`src/rtl/imm_ext_pipe.sv`:
```
// Pipelined immediate extender: one output register plus a one-entry skid
// buffer, valid/ready on both sides, saturating illegal-mode counter.
module imm_ext_pipe #(
    parameter int IMM_W  = 16,
    parameter int DATA_W = 32,
    parameter int TAG_W  = 5,
    parameter int CNT_W  = 8
) (
    input  logic              clk,
    input  logic              rst,
    input  logic              in_valid,
    output logic              in_ready,
    input  logic [IMM_W-1:0]  in_imm,
    input  logic [2:0]        in_mode,
    input  logic [TAG_W-1:0]  in_tag,
    output logic              out_valid,
    input  logic              out_ready,
    output logic [DATA_W-1:0] out_data,
    output logic [TAG_W-1:0]  out_tag,
    output logic              out_err,
    output logic [CNT_W-1:0]  err_cnt
);

    typedef enum logic [2:0] {
        MODE_ZERO       = 3'd0,
        MODE_SIGNED     = 3'd1,
        MODE_HIGHPOS    = 3'd2,
        MODE_SIGNED_SL2 = 3'd3,
        MODE_ZERO_SL2   = 3'd4
    } mode_e;

    logic [DATA_W-1:0] zext;
    logic [DATA_W-1:0] sext;
    logic [DATA_W-1:0] ext_data;
    logic              ext_err;

    logic              skid_valid;
    logic [DATA_W-1:0] skid_data;
    logic [TAG_W-1:0]  skid_tag;
    logic              skid_err;

    logic              accept;
    logic              out_free;

    assign accept   = in_valid && in_ready;
    // Output register may be (re)loaded when empty or being consumed this cycle
    assign out_free = !out_valid || out_ready;
    // Skid occupancy is a flop, so in_ready is registered by construction
    assign in_ready = !skid_valid;

    // Combinational extension of the incoming immediate according to its mode
    always_comb begin
        zext     = {{(DATA_W-IMM_W){1'b0}}, in_imm};
        sext     = {{(DATA_W-IMM_W){in_imm[IMM_W-1]}}, in_imm};
        ext_data = '0;
        ext_err  = 1'b0;
        case (in_mode)
            MODE_ZERO:       ext_data = zext;
            MODE_SIGNED:     ext_data = sext;
            MODE_HIGHPOS:    ext_data = {in_imm, {(DATA_W-IMM_W){1'b0}}};
            MODE_SIGNED_SL2: ext_data = {sext[DATA_W-3:0], 2'b00};
            MODE_ZERO_SL2:   ext_data = {zext[DATA_W-3:0], 2'b00};
            default: begin
                ext_data = '0;
                ext_err  = 1'b1;
            end
        endcase
    end

    // Output register and skid entry: two-deep FIFO ordering, skid drains first
    always_ff @(posedge clk or posedge rst) begin
        if (rst) begin
            out_valid  <= 1'b0;
            out_data   <= '0;
            out_tag    <= '0;
            out_err    <= 1'b0;
            skid_valid <= 1'b0;
            skid_data  <= '0;
            skid_tag   <= '0;
            skid_err   <= 1'b0;
        end else if (out_free) begin
            if (skid_valid) begin
                out_valid  <= 1'b1;
                out_data   <= skid_data;
                out_tag    <= skid_tag;
                out_err    <= skid_err;
                skid_valid <= 1'b0;
            end else if (accept) begin
                out_valid <= 1'b1;
                out_data  <= ext_data;
                out_tag   <= in_tag;
                out_err   <= ext_err;
            end else begin
                out_valid <= 1'b0;
            end
        end else if (accept) begin
            skid_valid <= 1'b1;
            skid_data  <= ext_data;
            skid_tag   <= in_tag;
            skid_err   <= ext_err;
        end
    end

    // Count accepted illegal-mode requests, saturating at all-ones
    always_ff @(posedge clk or posedge rst) begin
        if (rst) begin
            err_cnt <= '0;
        end else if (accept && ext_err && (err_cnt != '1)) begin
            err_cnt <= err_cnt + CNT_W'(1);
        end
    end

endmodule

```
`config.mk`:
```
export PLATFORM = ihp-sg13g2
export DESIGN_NAME = imm_ext_pipe
export DESIGN_NICKNAME = d
export VERILOG_FILES = /design/src/rtl/imm_ext_pipe.sv
export SDC_FILE = /design/constraint.sdc
export NUM_CORES = 1
export LEC_CHECK = 0
export BUFFER_PORTS_ARGS = -buffer_cell sg13g2_buf_2
export CAP_MARGIN = 30
export CORE_MARGIN = 22
export CORE_UTILIZATION = 57
export DETAILED_ROUTE_END_ITERATION = 8
export HOLD_SLACK_MARGIN = 0.02
export PLACE_DENSITY = 0.82
export SLEW_MARGIN = 20
export SYNTH_ARGS = -nofsm -noshare
export SYNTH_HDL_FRONTEND = slang
export SYNTH_SLANG_ARGS = --single-unit
```
`constraint.sdc`:
```
create_clock -name clk -period 2.3 [get_ports clk]
set_input_delay 0.115 -clock clk [delete_from_list [all_inputs] [get_ports clk]]
set_output_delay 0.115 -clock clk [all_outputs]
set_load 0.05 [all_outputs]
```
`ihp-sg13g2_excerpts/config.mk`:
```
# Excerpt of ihp-sg13g2/config.mk
# The design's config.mk overrides what is set with ?=.
export DONT_USE_CELLS += \
sg13g2_lgcp_1 \
sg13g2_sighold \
sg13g2_slgcp_1 \
sg13g2_dfrbp_2
export IO_PLACER_V ?= Metal2
export IO_PLACER_H ?= Metal3
export MIN_ROUTING_LAYER    ?= Metal2
export MAX_ROUTING_LAYER    ?= Metal5
```
`ihp-sg13g2_excerpts/tech.lef`:
```
# Excerpt of ihp-sg13g2/lef/sg13g2_tech.lef
LAYER Metal1
  TYPE ROUTING ;
  DIRECTION HORIZONTAL ;
  PITCH 0.42 ;
  WIDTH 0.16 ;
END Metal1
LAYER Metal2
  TYPE ROUTING ;
  DIRECTION VERTICAL ;
  PITCH 0.48 ;
  WIDTH 0.20 ;
END Metal2
LAYER Metal3
  TYPE ROUTING ;
  DIRECTION HORIZONTAL ;
  PITCH 0.42 ;
  WIDTH 0.20 ;
END Metal3
LAYER Metal4
  TYPE ROUTING ;
  DIRECTION VERTICAL ;
  PITCH 0.48 ;
  WIDTH 0.20 ;
END Metal4
LAYER Metal5
  TYPE ROUTING ;
  DIRECTION HORIZONTAL ;
  PITCH 0.42 ;
  WIDTH 0.20 ;
END Metal5
# Excerpt of ihp-sg13g2/lef/sg13g2_stdcell.lef
SITE CoreSite
  CLASS CORE ;
  SIZE 0.48 BY 3.78 ;
END CoreSite
```
`ihp-sg13g2_excerpts/setRC.tcl`:
```
# Excerpt of ihp-sg13g2/setRC.tcl
# Resistance in kohm and capacitance in pF, per um of wire. Final timing uses extracted values instead.
set_layer_rc -layer Metal2 -resistance 2.53519E-03 -capacitance 1.69121E-04
set_layer_rc -layer Metal3 -resistance 1.54329E-03 -capacitance 1.82832E-04
set_layer_rc -layer Metal4 -resistance 6.31424E-04 -capacitance 1.66454E-04
set_layer_rc -layer Metal5 -resistance 6.84051E-04 -capacitance 8.57431E-05
set_wire_rc -signal -resistance 2.07259E-03 -capacitance 1.73072E-04
set_wire_rc -clock -resistance 2.48603E-03 -capacitance 1.44812E-04
```
`ihp-sg13g2_excerpts/cells.lib`:
```
/* Parts of the Liberty data used for synthesis and timing (excerpt, values as in the source). It
   holds, for a selection of cell families, the type with the most total area after synthesis (run
   1). It also covers part of the worst setup path after layout (run 1). Delay tables are given for
   some arcs of that path. Further tables are examples, with their first few index points only.
   Other cells, attributes and tables are omitted. */
/* ihp-sg13g2/lib/sg13g2_stdcell_typ_1p20V_25C.lib */
library (sg13g2_stdcell_typ_1p20V_25C) {
  delay_model : table_lookup;
  capacitive_load_unit (1,pf);
  leakage_power_unit : "1pW";
  time_unit : "1ns";
  voltage_unit : "1V";
  nom_temperature : 25;
  nom_voltage : 1.2;
  operating_conditions (sg13g2_stdcell_typ_1p20V_25C) {
    process : 1;
    temperature : 25;
    voltage : 1.2;
  }
  power_lut_template (POWER_7x7ds1) {
    variable_1 : input_transition_time;
    variable_2 : total_output_net_capacitance;
  }
  lu_table_template (TIMING_DELAY_7x7ds1) {
    variable_1 : input_net_transition;
    variable_2 : total_output_net_capacitance;
  }
  power_lut_template (passive_POWER_7x1ds1) {
    variable_1 : input_transition_time;
  }
  cell (sg13g2_buf_1) {
    area : 7.2576;
    pin (X) {
      direction : "output";
      function : "A";
      max_capacitance : 0.3;
      timing () {
        related_pin : "A";
        timing_sense : positive_unate;
        timing_type : combinational;
        cell_rise (TIMING_DELAY_7x7ds1) {
          index_1 ("0.0186, 0.0966, 0.174, 0.3294, 0.6408, 1.263, 2.5074");
          index_2 ("0.001, 0.0234, 0.039, 0.0648, 0.108, 0.18, 0.3");
          values ( \
            "0.0497009, 0.115315, 0.158891, 0.230819, 0.350969, 0.551218, 0.884669", \
            "0.0829743, 0.149228, 0.192875, 0.26469, 0.385024, 0.585176, 0.91895", \
            "0.103788, 0.170779, 0.214343, 0.286279, 0.406452, 0.606907, 0.940268", \
            "0.132908, 0.202704, 0.246186, 0.317797, 0.437829, 0.63809, 0.971759", \
            "0.172056, 0.249008, 0.292117, 0.363637, 0.483223, 0.683356, 1.01661", \
            "0.224761, 0.315172, 0.358203, 0.429152, 0.5489, 0.747993, 1.08054", \
            "0.295565, 0.406667, 0.45348, 0.525325, 0.64542, 0.845755, 1.1786" \
          );
        }
      }
    }
    pin (A) {
      direction : "input";
      capacitance : 0.00226339;
    }
  }
  cell (sg13g2_dfrbpq_1) {
    area : 48.9888;
    cell_leakage_power : 510.516;
    pin (Q) {
      direction : "output";
      function : "IQ";
      max_capacitance : 0.3;
    }
    pin (CLK) {
      direction : "input";
      capacitance : 0.00276968;
      internal_power () {
        rise_power (passive_POWER_7x1ds1) {
          index_1 ("0.0186, 0.0966");
          values ( \
            "0.0110468, 0.0106605" \
          );
        }
      }
    }
    pin (D) {
      direction : "input";
      capacitance : 0.00141962;
    }
    pin (RESET_B) {
      direction : "input";
      capacitance : 0.00508666;
    }
    ff (IQ,IQN) {
      clear : "RESET_B'";
      clocked_on : "CLK";
      next_state : "D";
    }
  }
  cell (sg13g2_mux2_1) {
    area : 18.144;
    cell_leakage_power : 246.339;
    pin (X) {
      direction : "output";
      function : "(!S*A0)+(S*A1)";
      max_capacitance : 0.3;
    }
    pin (A0) {
      direction : "input";
      capacitance : 0.00278055;
    }
    pin (A1) {
      direction : "input";
      capacitance : 0.00288461;
    }
    pin (S) {
      direction : "input";
      capacitance : 0.00505031;
    }
  }
  cell (sg13g2_nor2_1) {
    area : 7.2576;
    pin (Y) {
      direction : "output";
      function : "!(A+B)";
      max_capacitance : 0.3;
      timing () {
        related_pin : "B";
        timing_sense : negative_unate;
        timing_type : combinational;
        cell_rise (TIMING_DELAY_7x7ds1) {
          index_1 ("0.0186, 0.0966, 0.174, 0.3294, 0.6408, 1.263, 2.5074");
          index_2 ("0.001, 0.0234, 0.039, 0.0648, 0.108, 0.18, 0.3");
          values ( \
            "0.0354437, 0.167884, 0.257977, 0.406183, 0.654438, 1.06774, 1.75696", \
            "0.0583183, 0.203188, 0.293381, 0.442158, 0.690831, 1.10461, 1.79402", \
            "0.0706742, 0.236449, 0.327929, 0.476635, 0.725244, 1.14, 1.82824", \
            "0.0875366, 0.294866, 0.395804, 0.54924, 0.798443, 1.21217, 1.90141", \
            "0.110238, 0.382659, 0.507416, 0.682432, 0.944948, 1.36212, 2.05097", \
            "0.139966, 0.503209, 0.664244, 0.885028, 1.19355, 1.64636, 2.34522", \
            "0.178398, 0.659607, 0.878351, 1.16965, 1.5666, 2.11326, 2.89652" \
          );
        }
      }
    }
    pin (A) {
      direction : "input";
      capacitance : 0.00304068;
    }
    pin (B) {
      direction : "input";
      capacitance : 0.00291906;
    }
  }
  cell (sg13g2_o21ai_1) {
    area : 9.072;
    cell_leakage_power : 126.64;
    pin (Y) {
      direction : "output";
      function : "!((A1+A2)*B1)";
      max_capacitance : 0.3;
      internal_power () {
        related_pin : "B1";
        rise_power (POWER_7x7ds1) {
          index_1 ("0.0186, 0.0966");
          index_2 ("0.001, 0.0234, 0.039");
          values ( \
            "0.00172614, 0.00224959, 0.00224182", \
            "0.00156982, 0.00200902, 0.00204874" \
          );
        }
      }
    }
    pin (A1) {
      direction : "input";
      capacitance : 0.00337155;
    }
    pin (A2) {
      direction : "input";
      capacitance : 0.0033406;
    }
    pin (B1) {
      direction : "input";
      capacitance : 0.00320963;
    }
  }
}
```
---- Word level (Yosys, flattened, before mapping) ----
Cells that the tools add are included.
cells by class
  add/subtract/negate cells ............... 1
  equal/unequal tests ..................... 5
  mux-type cells .......................... 12
  bitwise operators ....................... 1
  reduce and logical (&&, ||, !) cells .... 12
operators with widths
  kind                   number
  $pmux W32 S5           1
  $mux W32               2
  $mux W5                2
  $add A8 B1 Y8 const B  1
  $ne A8 B8 Y1 const B   1
  $mux W1                7
  $eq A3 B2 Y1 const B   2
  $reduce_or A5 Y1       1
  $reduce_and A2 Y1      2
  $reduce_bool A2 Y1     2
  $eq A3 B1 Y1 const B   1
  $eq A3 B3 Y1 const B   1
  $logic_and A1 B1 Y1    3
  $logic_not A3 Y1       1
  $logic_not A1 Y1       2
  $logic_or A1 B1 Y1     1
  $not A1 Y1             1
word-level totals
  flip-flop bits (word level) ............. 86
  bits of input ports ..................... 28
  output and inout bits ................... 48
  word-level logic and storage cells ...... 40

---- Longest topological paths before layout ----
Gate-level depths: netlist (run 1).
  depth in word-level cells ............... 5
  depth in mapped cells ................... 7
  gate-level depth less buffers ........... 4

---- Least setup slack after synthesis (run 1) ----
Ideal clock, no wire load.
  path kind ............................... flip-flop to flip-flop
  start ................................... register err_cnt[0]
  end ..................................... register err_cnt[6]
  setup time .............................. 0.122 ns
  arrival time ............................ 0.973 ns
  data required time ...................... 2.178 ns
  slack ................................... 1.206 ns
  stages on the path, launching flop included .. 5
  path buffers ............................ 0
  period minus slack after synthesis ...... 1.094 ns
  cells stage by stage .................... dfrbpq_1 nand3b_1 nor4_2 nand2_2 mux2_1
between the ends
  cells in the longest elaborated chain, start to end .. 2
  elaborated cells between the ends (all ways) .. 3
  those cells by class .................... 1 x add/sub; 1 x eq/ne; 1 x reduce/logical
RTL lines
  item                                                                   line  text
  start: declaration                                                     21    output logic [CNT_W-1:0] err_cnt
  start signal: assignment                                               109   err_cnt <= err_cnt + CNT_W'(1);
  parallel branches: the longest is 2 deep, another holds $add A8 B1 Y8  -
Parallel ways; which one is timed is not known.
A chain may end at the register's enable or synchronous reset.

---- Worst setup path after layout (run 1) ----
  start ................................... register skid_valid
  end ..................................... register out_data[21]
between the ends
  cells in the longest elaborated chain, start to end .. 4
  elaborated cells between the ends (all ways) .. 5
  those cells by class .................... 1 x mux; 4 x reduce/logical
RTL lines
  item                          line  text
  start: declaration            37    logic skid_valid;
  start signal: assignment      77    skid_valid <= 1'b0;
  start signal: assignment      87    skid_valid <= 1'b0;
  start signal: assignment      97    skid_valid <= 1'b1;
  $logic_not A1 Y1              49    assign in_ready = !skid_valid;
  $logic_and A1 B1 Y1           45    assign accept = in_valid && in_ready;
  $reduce_bool A2 Y1 (no line)  -
  $reduce_and A2 Y1 (no line)   -
  end signal: assignment        84    out_data <= skid_data;
  end signal: assignment        90    out_data <= ext_data;
  end: declaration              18    output logic [DATA_W-1:0] out_data,
Parallel ways exist; a longest one is shown, timed or not.

---- Cells and area after synthesis (run 1), for the excerpt's cell types ----
cells by type
  cell                           number  total area (um^2)
  dfrbpq_1                       86      4213.0
  o21ai_1                        66      598.8
  mux2_1                         26      471.7
  nor2_1                         19      137.9
  buf_1                          17      123.4
  types not in the excerpt (21)  251     2287.8
  all cells                      465     7832.7

---- Slew, load and delay along the final worst setup path (run 1) ----
Loads are pin plus wire capacitance. Wire resistance can move a delay away from a plain table lookup.
start of the path
  path kind ............................... flip-flop to flip-flop
  launch clock arrival .................... 0.3459 ns
arcs
  cell      pins      transitions   input wire delay (ns)  slew at the input (ns)  load (pF)  arc delay (ns)  output arrival (ns)
  dfrbpq_1  CLK -> Q  rise -> rise  0.0000                 0.0362                  0.0094     0.1892          0.5352
  buf_1     A -> X    rise -> rise  0.0001                 0.0477                  0.0337     0.1563          0.6916
  nor2_1    A -> Y    rise -> fall  0.0002                 0.1427                  0.0225     0.1407          0.8325
  nor2_1    B -> Y    fall -> rise  0.0002                 0.1058                  0.0337     0.2666          1.0993
  buf_1     A -> X    rise -> rise  0.0005                 0.2885                  0.0363     0.2299          1.3297
  buf_1     A -> X    rise -> rise  0.0009                 0.1546                  0.0455     0.2265          1.5571
  o21ai_1   A2 -> Y   rise -> fall  0.0012                 0.1907                  0.0065     0.1079          1.6662
  a21o_1    B1 -> X   fall -> fall  0.0001                 0.0665                  0.0041     0.1191          1.7854
at the end point
  arrival time ............................ 1.7855 ns
  data required time ...................... 2.5279 ns
  slack ................................... 0.7424 ns

==> impl_metrics.json, run 1 <==
{
  "final_max_slew_viol_count": 0,
  "yosysWarnings": 1,
  "dp_hpwl_microns": 11700,
  "required_ns": 2.53,
  "cts_tree": "built",
  "layout.nets": 614,
  "rows": 30,
  "io_buffers": 75,
  "grt_overflow": 0,
  "p_leak_nw": 311,
  "drt_wl_total_microns": 14800,
  "worst_hold_slack_ns": 0.0604,
  "cp.arrival_ns": 1.79,
  "cts.sinks": 86,
  "clk_path_buf_depth": 2,
  "wire_per_inst_microns": 25.0,
  "ir_drop_mv": 5.10,
  "gp_congestion": 0.520,
  "tapCellCount": 0,
  "setup-violations-final": 0,
  "die_h_microns": 161,
  "grtUsageTotal_pct": 8.04,
  "failed_checks": "max-fanout violations",
  "cts_buffers": 17,
  "fin_crit_ns": 1.56,
  "worst_pin_slew_ns": 0.375,
  "path_max_fanout": 8,
  "syn_inst": 465,
  "vias": 3674,
  "relSlewSlack_pct": 85.0,
  "core_sq_um": 13300,
  "design.die.area_sq_um": 26000,
  "final_cells": 594,
  "fin_tns_setup_ns": 0,
  "grt_max_degree": 17,
  "htree_levels": 4,
  "synth_nets": 493,
  "startpoint_type": "flop",
  "grt_pass1_wl_microns": 23700,
  "die_w_microns": 161,
  "syn2layout_area_growth_pct": 17.0,
  "p_per_area_nw_per_um2": 459,
  "antenna_found_initial": 0,
  "synth.distinct_cells": 26,
  "diodes": 0,
  "crit_type": "flop to flop",
  "io_pins": 76,
  "grt_pass1_vias": 3778,
  "end_kind": "flop",
  "drt_iter0_drc": 174,
  "grt_setup_unrepaired": "no",
  "layout-drive-gt1-share_pct": 17.2,
  "detail-route-antenna-nets": 0,
  "drcViolationCount": 0,
  "finalHoldViolations": 0,
  "post-route-period-util_pct": 67.7,
  "synth_seq_area_share_pct": 53.8,
  "utilization_pct": 69.0,
  "syn_area_per_cell_sq_um": 16.8,
  "fanout_violations": 1,
  "design_power_total_mw": 4.20,
  "clkSlewWorstSetupHoldPaths_ns": 0.04,
  "dp_cells": 559,
  "synthesis.area_sq_um": 7830,
  "viasPerCell": 6.19,
  "clock_skew_ns": 0.00991,
  "ys.flop_type": "dfrbpq_1",
  "insertion_delay_ns": 0.35,
  "drtPass1Iterations": 4,
  "clockRootBuffer": "buf_4",
  "start_util_pct": 59.0,
  "ys_ff_latch": 86,
  "hp-class": "input port to flop",
  "max_freq_ghz": 0.642,
  "status": "finished, violations left",
  "cap_viol_max_count": 0
}
cell usage in the layout (no fill, tap or decap), drive strengths merged:
cell	n
nor2b	2
a221oi	13
and2	20
nand3b	2
a21o	15
nor2	21
nor3	18
o21ai	66
inv	45
dlygate4sd3	8
mux2	26
nand2	43
nand3	36
nand4	1
dfrbpq	86
nor4	1
buf	147
nand2b	8
a22oi	3
a21oi	33
sequential cells by signal, summed over array words and instances, names as in the netlist:
name	flops
err_cnt	8
out_data	32
out_err	1
out_tag	5
out_valid	1
skid_data	32
skid_err	1
skid_tag	5
skid_valid	1
synth_stat cells, drive strengths merged (8+ instances only):
cell type	instances	area [sq um]
a21o	15	191
a21oi	33	299
a221oi	13	189
and2	20	181
buf	36	330
dfrbpq	86	4210
inv	35	191
mux2	26	472
nand2	43	319
nand2b	8	72.6
nand3	36	327
nor2	21	160
nor3	18	178
o21ai	66	599
area by class of cell:
cell class,instances,area [sq um]
multi-input cells,308,3100
repair buffers,138,1210
inverters,35,191
fillers,643,4120
clock inverters,10,54.4
clock buffers,17,392
flip-flops and latches,86,4210
power by group:
group,internal [mW],switching [mW]
registers,2.38,0.108
logic,0.266,0.529
clock network,0.538,0.384
total,3.18,1.02
path summary, 6_finish.rpt:
| check | from | end | slack [ns] | depth (start not counted) |
|---|---|---|---|---|
| max | skid_valid$_DFFE_PP0P_ | out_data[21]$_DFFE_PP0P_ | 0.74 | 7 |
| min | out_ready | out_valid$_DFFE_PP0P_ | 0.06 | 3 |
| max reg2reg | skid_valid$_DFFE_PP0P_ | out_data[21]$_DFFE_PP0P_ | 0.74 | 7 |
| min reg2reg | skid_data[11]$_DFFE_PP0P_ | skid_data[11]$_DFFE_PP0P_ | 0.28 | 2 |
| max in group asynchronous | rst | out_data[3]$_DFFE_PP0P_ | 1.50 | 5 |
| min in group asynchronous | rst | skid_tag[1]$_DFFE_PP0P_ | 0.13 | 2 |
worst max-delay path, stage by stage, from the launching register on:
cell and delay [ns]:
dfrbpq_1 0.19, buf_1 0.16, nor2_1 0.14, nor2_1 0.27, buf_1 0.23, buf_1 0.23, o21ai_1 0.11, a21o_1 0.12
layer usage:
layer	vias up	wire length [microns]	track usage (%)
Metal1	1918	-	-
Metal2	1689	8040	20.7
Metal3	67	6470	12.4
Metal4	0	325	0.0880
Metal5	-	0	0
cell families after synthesis:
group	Yosys count	synth area share, %
flops	86	53.8
mux	26	6.02
buf+inv	71	6.65
simple gates	152	16.8
compound gates	130	16.7
through the flow:
stage	area, sq um	worst slack [ns]
finish	9160	0.742
global route	9160	0.566
CTS	9160	0.763
detailed placement	8590	0.786
global placement	8590	0.873
floorplan	7830	0.489
repair_timing:
action	in CTS	in global routing
setup buffers	0	0
hold endpoints to repair	12	0
hold buffers	8	0
gates resized for setup	0	0
Power figures use the tool's default switching activity.
==> run 2, diff against run 1 <==
==> constraint.sdc (replaced) <==
create_clock -name clk -period 1.6 [get_ports clk]
set_input_delay 0.08 -clock clk [delete_from_list [all_inputs] [get_ports clk]]
set_output_delay 0.08 -clock clk [all_outputs]
set_load 0.05 [all_outputs]
==> impl_metrics.json, run 2 (same netlist as run 1, synthesis figures left out) <==
{
  "drt_iter0_drc": 278,
  "drcViolationCount": 0,
  "grt_overflow": 0,
  "end_kind": "flop",
  "syn2layout_area_growth_pct": 17.3,
  "final_common_cell": "dfrbpq_1",
  "relSlewSlack_pct": 87.0,
  "grt_pass1_vias": 3770,
  "die_w_microns": 161,
  "final_cell_mix": "dfrbpq_1 (86), buf_2 (77), o21ai_1 (66), buf_1 (58), inv_1 (44)",
  "detail-route-antenna-nets": 0,
  "design.die.area_sq_um": 26000,
  "final_max_slew_viol_count": 0,
  "dp_hpwl_microns": 12600,
  "vias": 3809,
  "finalHoldViolations": 0,
  "drtPass1Iterations": 4,
  "grt_max_degree": 17,
  "clock_skew_ns": 0.00373,
  "fin_crit_ns": 1.27,
  "antenna_found_initial": 0,
  "ir_drop_mv": 12.4,
  "post-route-period-util_pct": 79.6,
  "io_pins": 76,
  "htree_levels": 4,
  "start_util_pct": 59.0,
  "setup-violations-final": 0,
  "cts_buffers": 17,
  "drt_wl_total_microns": 15900,
  "seqPwrFrac_pct": 58.9,
  "clockRootBuffer": "buf_4",
  "die_h_microns": 161,
  "reg_top3": "out_data (32), skid_data (32), err_cnt (8)",
  "startpoint_type": "flop",
  "rows": 30,
  "cp.arrival_ns": 1.50,
  "p_per_area_nw_per_um2": 661,
  "layout.nets": 618,
  "layout-drive-gt1-share_pct": 17.2,
  "path_max_fanout": 8,
  "hp-class": "input port to flop",
  "grtUsageTotal_pct": 8.45,
  "place_ws_ns": 0.371,
  "cap_viol_max_count": 0,
  "p_sw_share_pct": 24.6,
  "clkSlewWorstSetupHoldPaths_ns": 0.04,
  "p_leak_nw": 312,
  "required_ns": 1.82,
  "gp_congestion": 0.517,
  "cts_tree": "built",
  "power_switching_mw": 1.49,
  "crit_type": "flop to flop",
  "p_comb_share_pct": 19.1,
  "clk_path_buf_depth": 2,
  "status": "finished, violations left",
  "fin_tns_setup_ns": 0,
  "worst_slack_ns": 0.327,
  "diodes": 0,
  "max_freq_ghz": 0.786,
  "cts_setup_buffers": 0,
  "failed_checks": "max-fanout violations",
  "fanout_violations": 1,
  "insertion_delay_ns": 0.34,
  "io_buffers": 75,
  "core_sq_um": 13300,
  "grt_setup_unrepaired": "no",
  "grt_pass1_wl_microns": 24800,
  "p_int_mw": 4.57,
  "cts.sinks": 86,
  "worst_pin_slew_ns": 0.327,
  "cts_resized": 0,
  "viasPerCell": 6.37,
  "pwr-share-clk_pct": 22.0,
  "tapCellCount": 0,
  "wire_per_inst_microns": 26.6
}
[run 2: repair_timing]
| action | CTS | global route |
|---|---|---|
| hold endpoints to repair | 12 | 0 |
| hold buffers | 7 | 0 |
| endpoints found under the setup margin | 0 | 0 |
[run 2: stage by stage]
step	instance area [sq um]	hold slack [ns]	util, %	power (mW)	cells
floorplan	7830	0.199	-	4.38	465
global placement	8620	0.273	64.9	4.71	564
detailed placement	8620	0.278	64.9	4.76	564
CTS	9180	0.0221	69.2	6.09	598
global route	9180	0.0226	69.2	6.27	598
finish	9180	0.0436	69.2	6.07	598
[run 2: final timing paths]
kind	cells after the start	end	start	slack [ns]
min in group asynchronous	3	skid_err$_DFFE_PP0P_	rst	0.13
setup / recovery	5	out_data[19]$_DFFE_PP0P_	out_valid$_DFFE_PP0P_	0.33
hold reg to reg	2	skid_err$_DFFE_PP0P_	skid_err$_DFFE_PP0P_	0.29
max in group asynchronous	4	skid_data[4]$_DFFE_PP0P_	rst	1.07
hold / removal	3	skid_data[15]$_DFFE_PP0P_	in_imm[13]	0.04
setup reg to reg	5	out_data[19]$_DFFE_PP0P_	out_valid$_DFFE_PP0P_	0.33
[run 2: power by group through the flow]
| stage | Sequential [mW] | Clock (mW) | Combinational (mW) |
|---|---|---|---|
| floorplan | 3.94 | 0 | 0.443 |
| global placement | 3.59 | 0 | 1.12 |
| detailed placement | 3.60 | 0 | 1.15 |
| CTS | 3.58 | 1.34 | 1.17 |
| global route | 3.60 | 1.42 | 1.25 |
| finish | 3.57 | 1.33 | 1.16 |
[run 2: final cells by class]
class	instances	area, sq um
clock buffer	17	392
clock inverter	10	54.4
fill	640	4100
inverter	35	192
multi-input combinational	308	3100
sequential	86	4210
timing repair buffer	142	1230
[run 2: routing by layer]
metal	vias up	wire, microns	GRT usage, %
Metal2	1741	8560	22.6
Metal5	-	2	0
Metal3	131	6630	12.1
Metal4	2	733	0.440
Metal1	1935	-	-
[run 2: critical path, cell delays in order (launching register included)]
cell	delay, ns
dfrbpq_1	0.19
nor2b_1	0.11
buf_1	0.15
nor3_2	0.31
buf_1	0.24
a21o_1	0.15
==> run 3, diff against run 2 <==
--- a/config.mk
+++ b/config.mk
@@ -8,10 +8,10 @@
 export BUFFER_PORTS_ARGS = -buffer_cell sg13g2_buf_2
 export CAP_MARGIN = 30
 export CORE_MARGIN = 22
-export CORE_UTILIZATION = 57
+export CORE_UTILIZATION = 51
 export DETAILED_ROUTE_END_ITERATION = 8
 export HOLD_SLACK_MARGIN = 0.02
-export PLACE_DENSITY = 0.82
+export PLACE_DENSITY = 0.78
 export SLEW_MARGIN = 20
 export SYNTH_ARGS = -nofsm -noshare
 export SYNTH_HDL_FRONTEND = slang
==> constraint.sdc (replaced) <==
create_clock -name clk -period 1.06 [get_ports clk]
set_input_delay 0.053 -clock clk [delete_from_list [all_inputs] [get_ports clk]]
set_output_delay 0.053 -clock clk [all_outputs]
set_load 0.05 [all_outputs]
==> impl_metrics.json, run 3 (same netlist as run 1, synthesis figures left out) <==
{
  "status": "finished, violations left",
  "failed_checks": "max-fanout violations",
  "p_int_mw": 7.03,
  "relSlewSlack_pct": 89.3,
  "cts.sinks": 86,
  "reg_top3": "out_data (32), skid_data (32), err_cnt (8)",
  "final_cell_mix": "buf_2 (90), dfrbpq_1 (83), o21ai_1 (66), buf_1 (54), inv_1 (44)",
  "dp_hpwl_microns": 12700,
  "io_pins": 76,
  "clockRootBuffer": "buf_4",
  "start_util_pct": 52.3,
  "io_buffers": 75,
  "crit_type": "flop to flop",
  "drt_wl_total_microns": 15900,
  "final_common_cell": "buf_2",
  "hp-class": "input port to flop",
  "detail-route-antenna-nets": 0,
  "antenna_found_initial": 0,
  "cp.arrival_ns": 1.20,
  "utilization_pct": 64.2,
  "pwr-share-clk_pct": 22.3,
  "die_w_microns": 168,
  "grt_max_degree": 17,
  "viasPerCell": 6.16,
  "grtUsageTotal_pct": 7.83,
  "fanout_violations": 1,
  "clkSlewWorstSetupHoldPaths_ns": 0.04,
  "worst_pin_slew_ns": 0.267,
  "setup-violations-final": 0,
  "insertion_delay_ns": 0.34,
  "die_h_microns": 168,
  "wire_per_inst_microns": 25.5,
  "clk_path_buf_depth": 2,
  "diodes": 0,
  "tapCellCount": 0,
  "p_per_area_nw_per_um2": 966,
  "htree_levels": 4,
  "grt_pass1_wl_microns": 25400,
  "post-route-period-util_pct": 95.1,
  "p_comb_share_pct": 19.7,
  "p_sw_share_pct": 24.3,
  "layout.nets": 641,
  "gp_congestion": 0.497,
  "drt_iter0_drc": 251,
  "layout-drive-gt1-share_pct": 22.0,
  "seqPwrFrac_pct": 58.0,
  "wl_metal3_microns": 6520,
  "grt_overflow": 0,
  "fin_crit_ns": 1.01,
  "clock_skew_ns": 0.00283,
  "rrSetupSlack_ns": 0.05,
  "wl_metal2_microns": 8800,
  "final_max_slew_viol_count": 0,
  "rows": 32,
  "grt_pass1_vias": 3901,
  "wl_metal4_microns": 613,
  "ir_drop_mv": 17.1,
  "path_max_fanout": 8,
  "design_power_total_mw": 9.29,
  "required_ns": 1.26,
  "p_leak_nw": 401,
  "design.die.area_sq_um": 28200,
  "core_sq_um": 15000,
  "cap_viol_max_count": 0,
  "power_switching_mw": 2.26,
  "startpoint_type": "flop",
  "vias": 3855,
  "grt_setup_unrepaired": "yes",
  "drtPass1Iterations": 4,
  "drcViolationCount": 0,
  "syn2layout_area_growth_pct": 22.8,
  "end_kind": "flop",
  "max_freq_ghz": 0.992,
  "cts_buffers": 17,
  "cts_tree": "built",
  "finalHoldViolations": 0
}
-- run 3: cell count changes in the layout (fill, tap and decap cells not counted), moves of 2 or more --
cell	change
buf_2	+13
buf_1	-4
dfrbpq_1	-3
dlygate4sd3_1	+2
buf_8	+6
buf_4	+11
dfrbpq_2	+3
-- run 3: area by class of cell --
| class | instances | area (sq um) |
|---|---|---|
| Fill cell | 741 | 5360 |
| Clock buffer | 22 | 428 |
| Sequential cell | 86 | 4220 |
| Timing Repair Buffer | 165 | 1620 |
| Inverter | 35 | 192 |
| Clock inverter | 10 | 54.4 |
| Multi-Input combinational cell | 308 | 3110 |
-- run 3: worst max-delay path, stage by stage (launching register included) --
cell      delay [ns]
dfrbpq_2        0.19
nor2b_2         0.09
nor2_1          0.11
buf_8           0.12
nand2_2         0.13
buf_8           0.12
o21ai_1         0.10
-- run 3: through the flow --
stage	hold WS (ns)	instances	worst slack [ns]	setup TNS, ns	area, sq um
2_1_floorplan	0.172	465	0.0416	0	7840
3_3_place_gp	0.253	585	0.0751	0	8930
3_5_place_dp	0.261	585	0.0298	0	8930
4_1_cts	0.0210	626	0.0109	0	9580
5_1_grt	0.0330	626	-0.00106	-0.00106	9620
6_report	0.0324	626	0.0516	0	9620
-- run 3: final timing paths --
| path | endpoint | cells after the start | from |
|---|---|---|---|
| min in group asynchronous | out_valid$_DFFE_PP0P_ | 3 | rst |
| worst min-delay path | skid_data[6]$_DFFE_PP0P_ | 3 | in_imm[6] |
| worst max register to register | out_data[8]$_DFFE_PP0P_ | 6 | out_valid$_DFFE_PP0P_ |
| worst max-delay path | out_data[8]$_DFFE_PP0P_ | 6 | out_valid$_DFFE_PP0P_ |
| max in group asynchronous | skid_tag[1]$_DFFE_PP0P_ | 5 | rst |
| worst min register to register | skid_data[7]$_DFFE_PP0P_ | 2 | skid_data[7]$_DFFE_PP0P_ |
-- run 3: routing by layer --
metal / track usage (%) / vias up / share of wire, %
Metal5: 0 / - / 0
Metal4: 0.144 / 0 / 3.8
Metal3: 11.5 / 112 / 41
Metal2: 20.8 / 1764 / 55
Metal1: - / 1979 / -
-- run 3: timing repair --
action | CTS | global route
cloned | 0 | 0
pin swaps | 0 | 0
setup buffers | 0 | 0
endpoints found under the setup margin | 1 | 33
resized for setup | 4 | 12
hold buffers | 9 | 0
endpoints found under the hold margin | 19 | 0
-- run 3: power groups by stage --
stage	Combinational [mW]	Sequential, mW	Clock [mW]
after floorplan	0.669	5.95	0
final	1.83	5.39	2.07
after detailed placement	1.80	5.44	0
after global placement	1.76	5.42	0
after global routing	1.98	5.44	2.23
after CTS	1.84	5.40	2.11
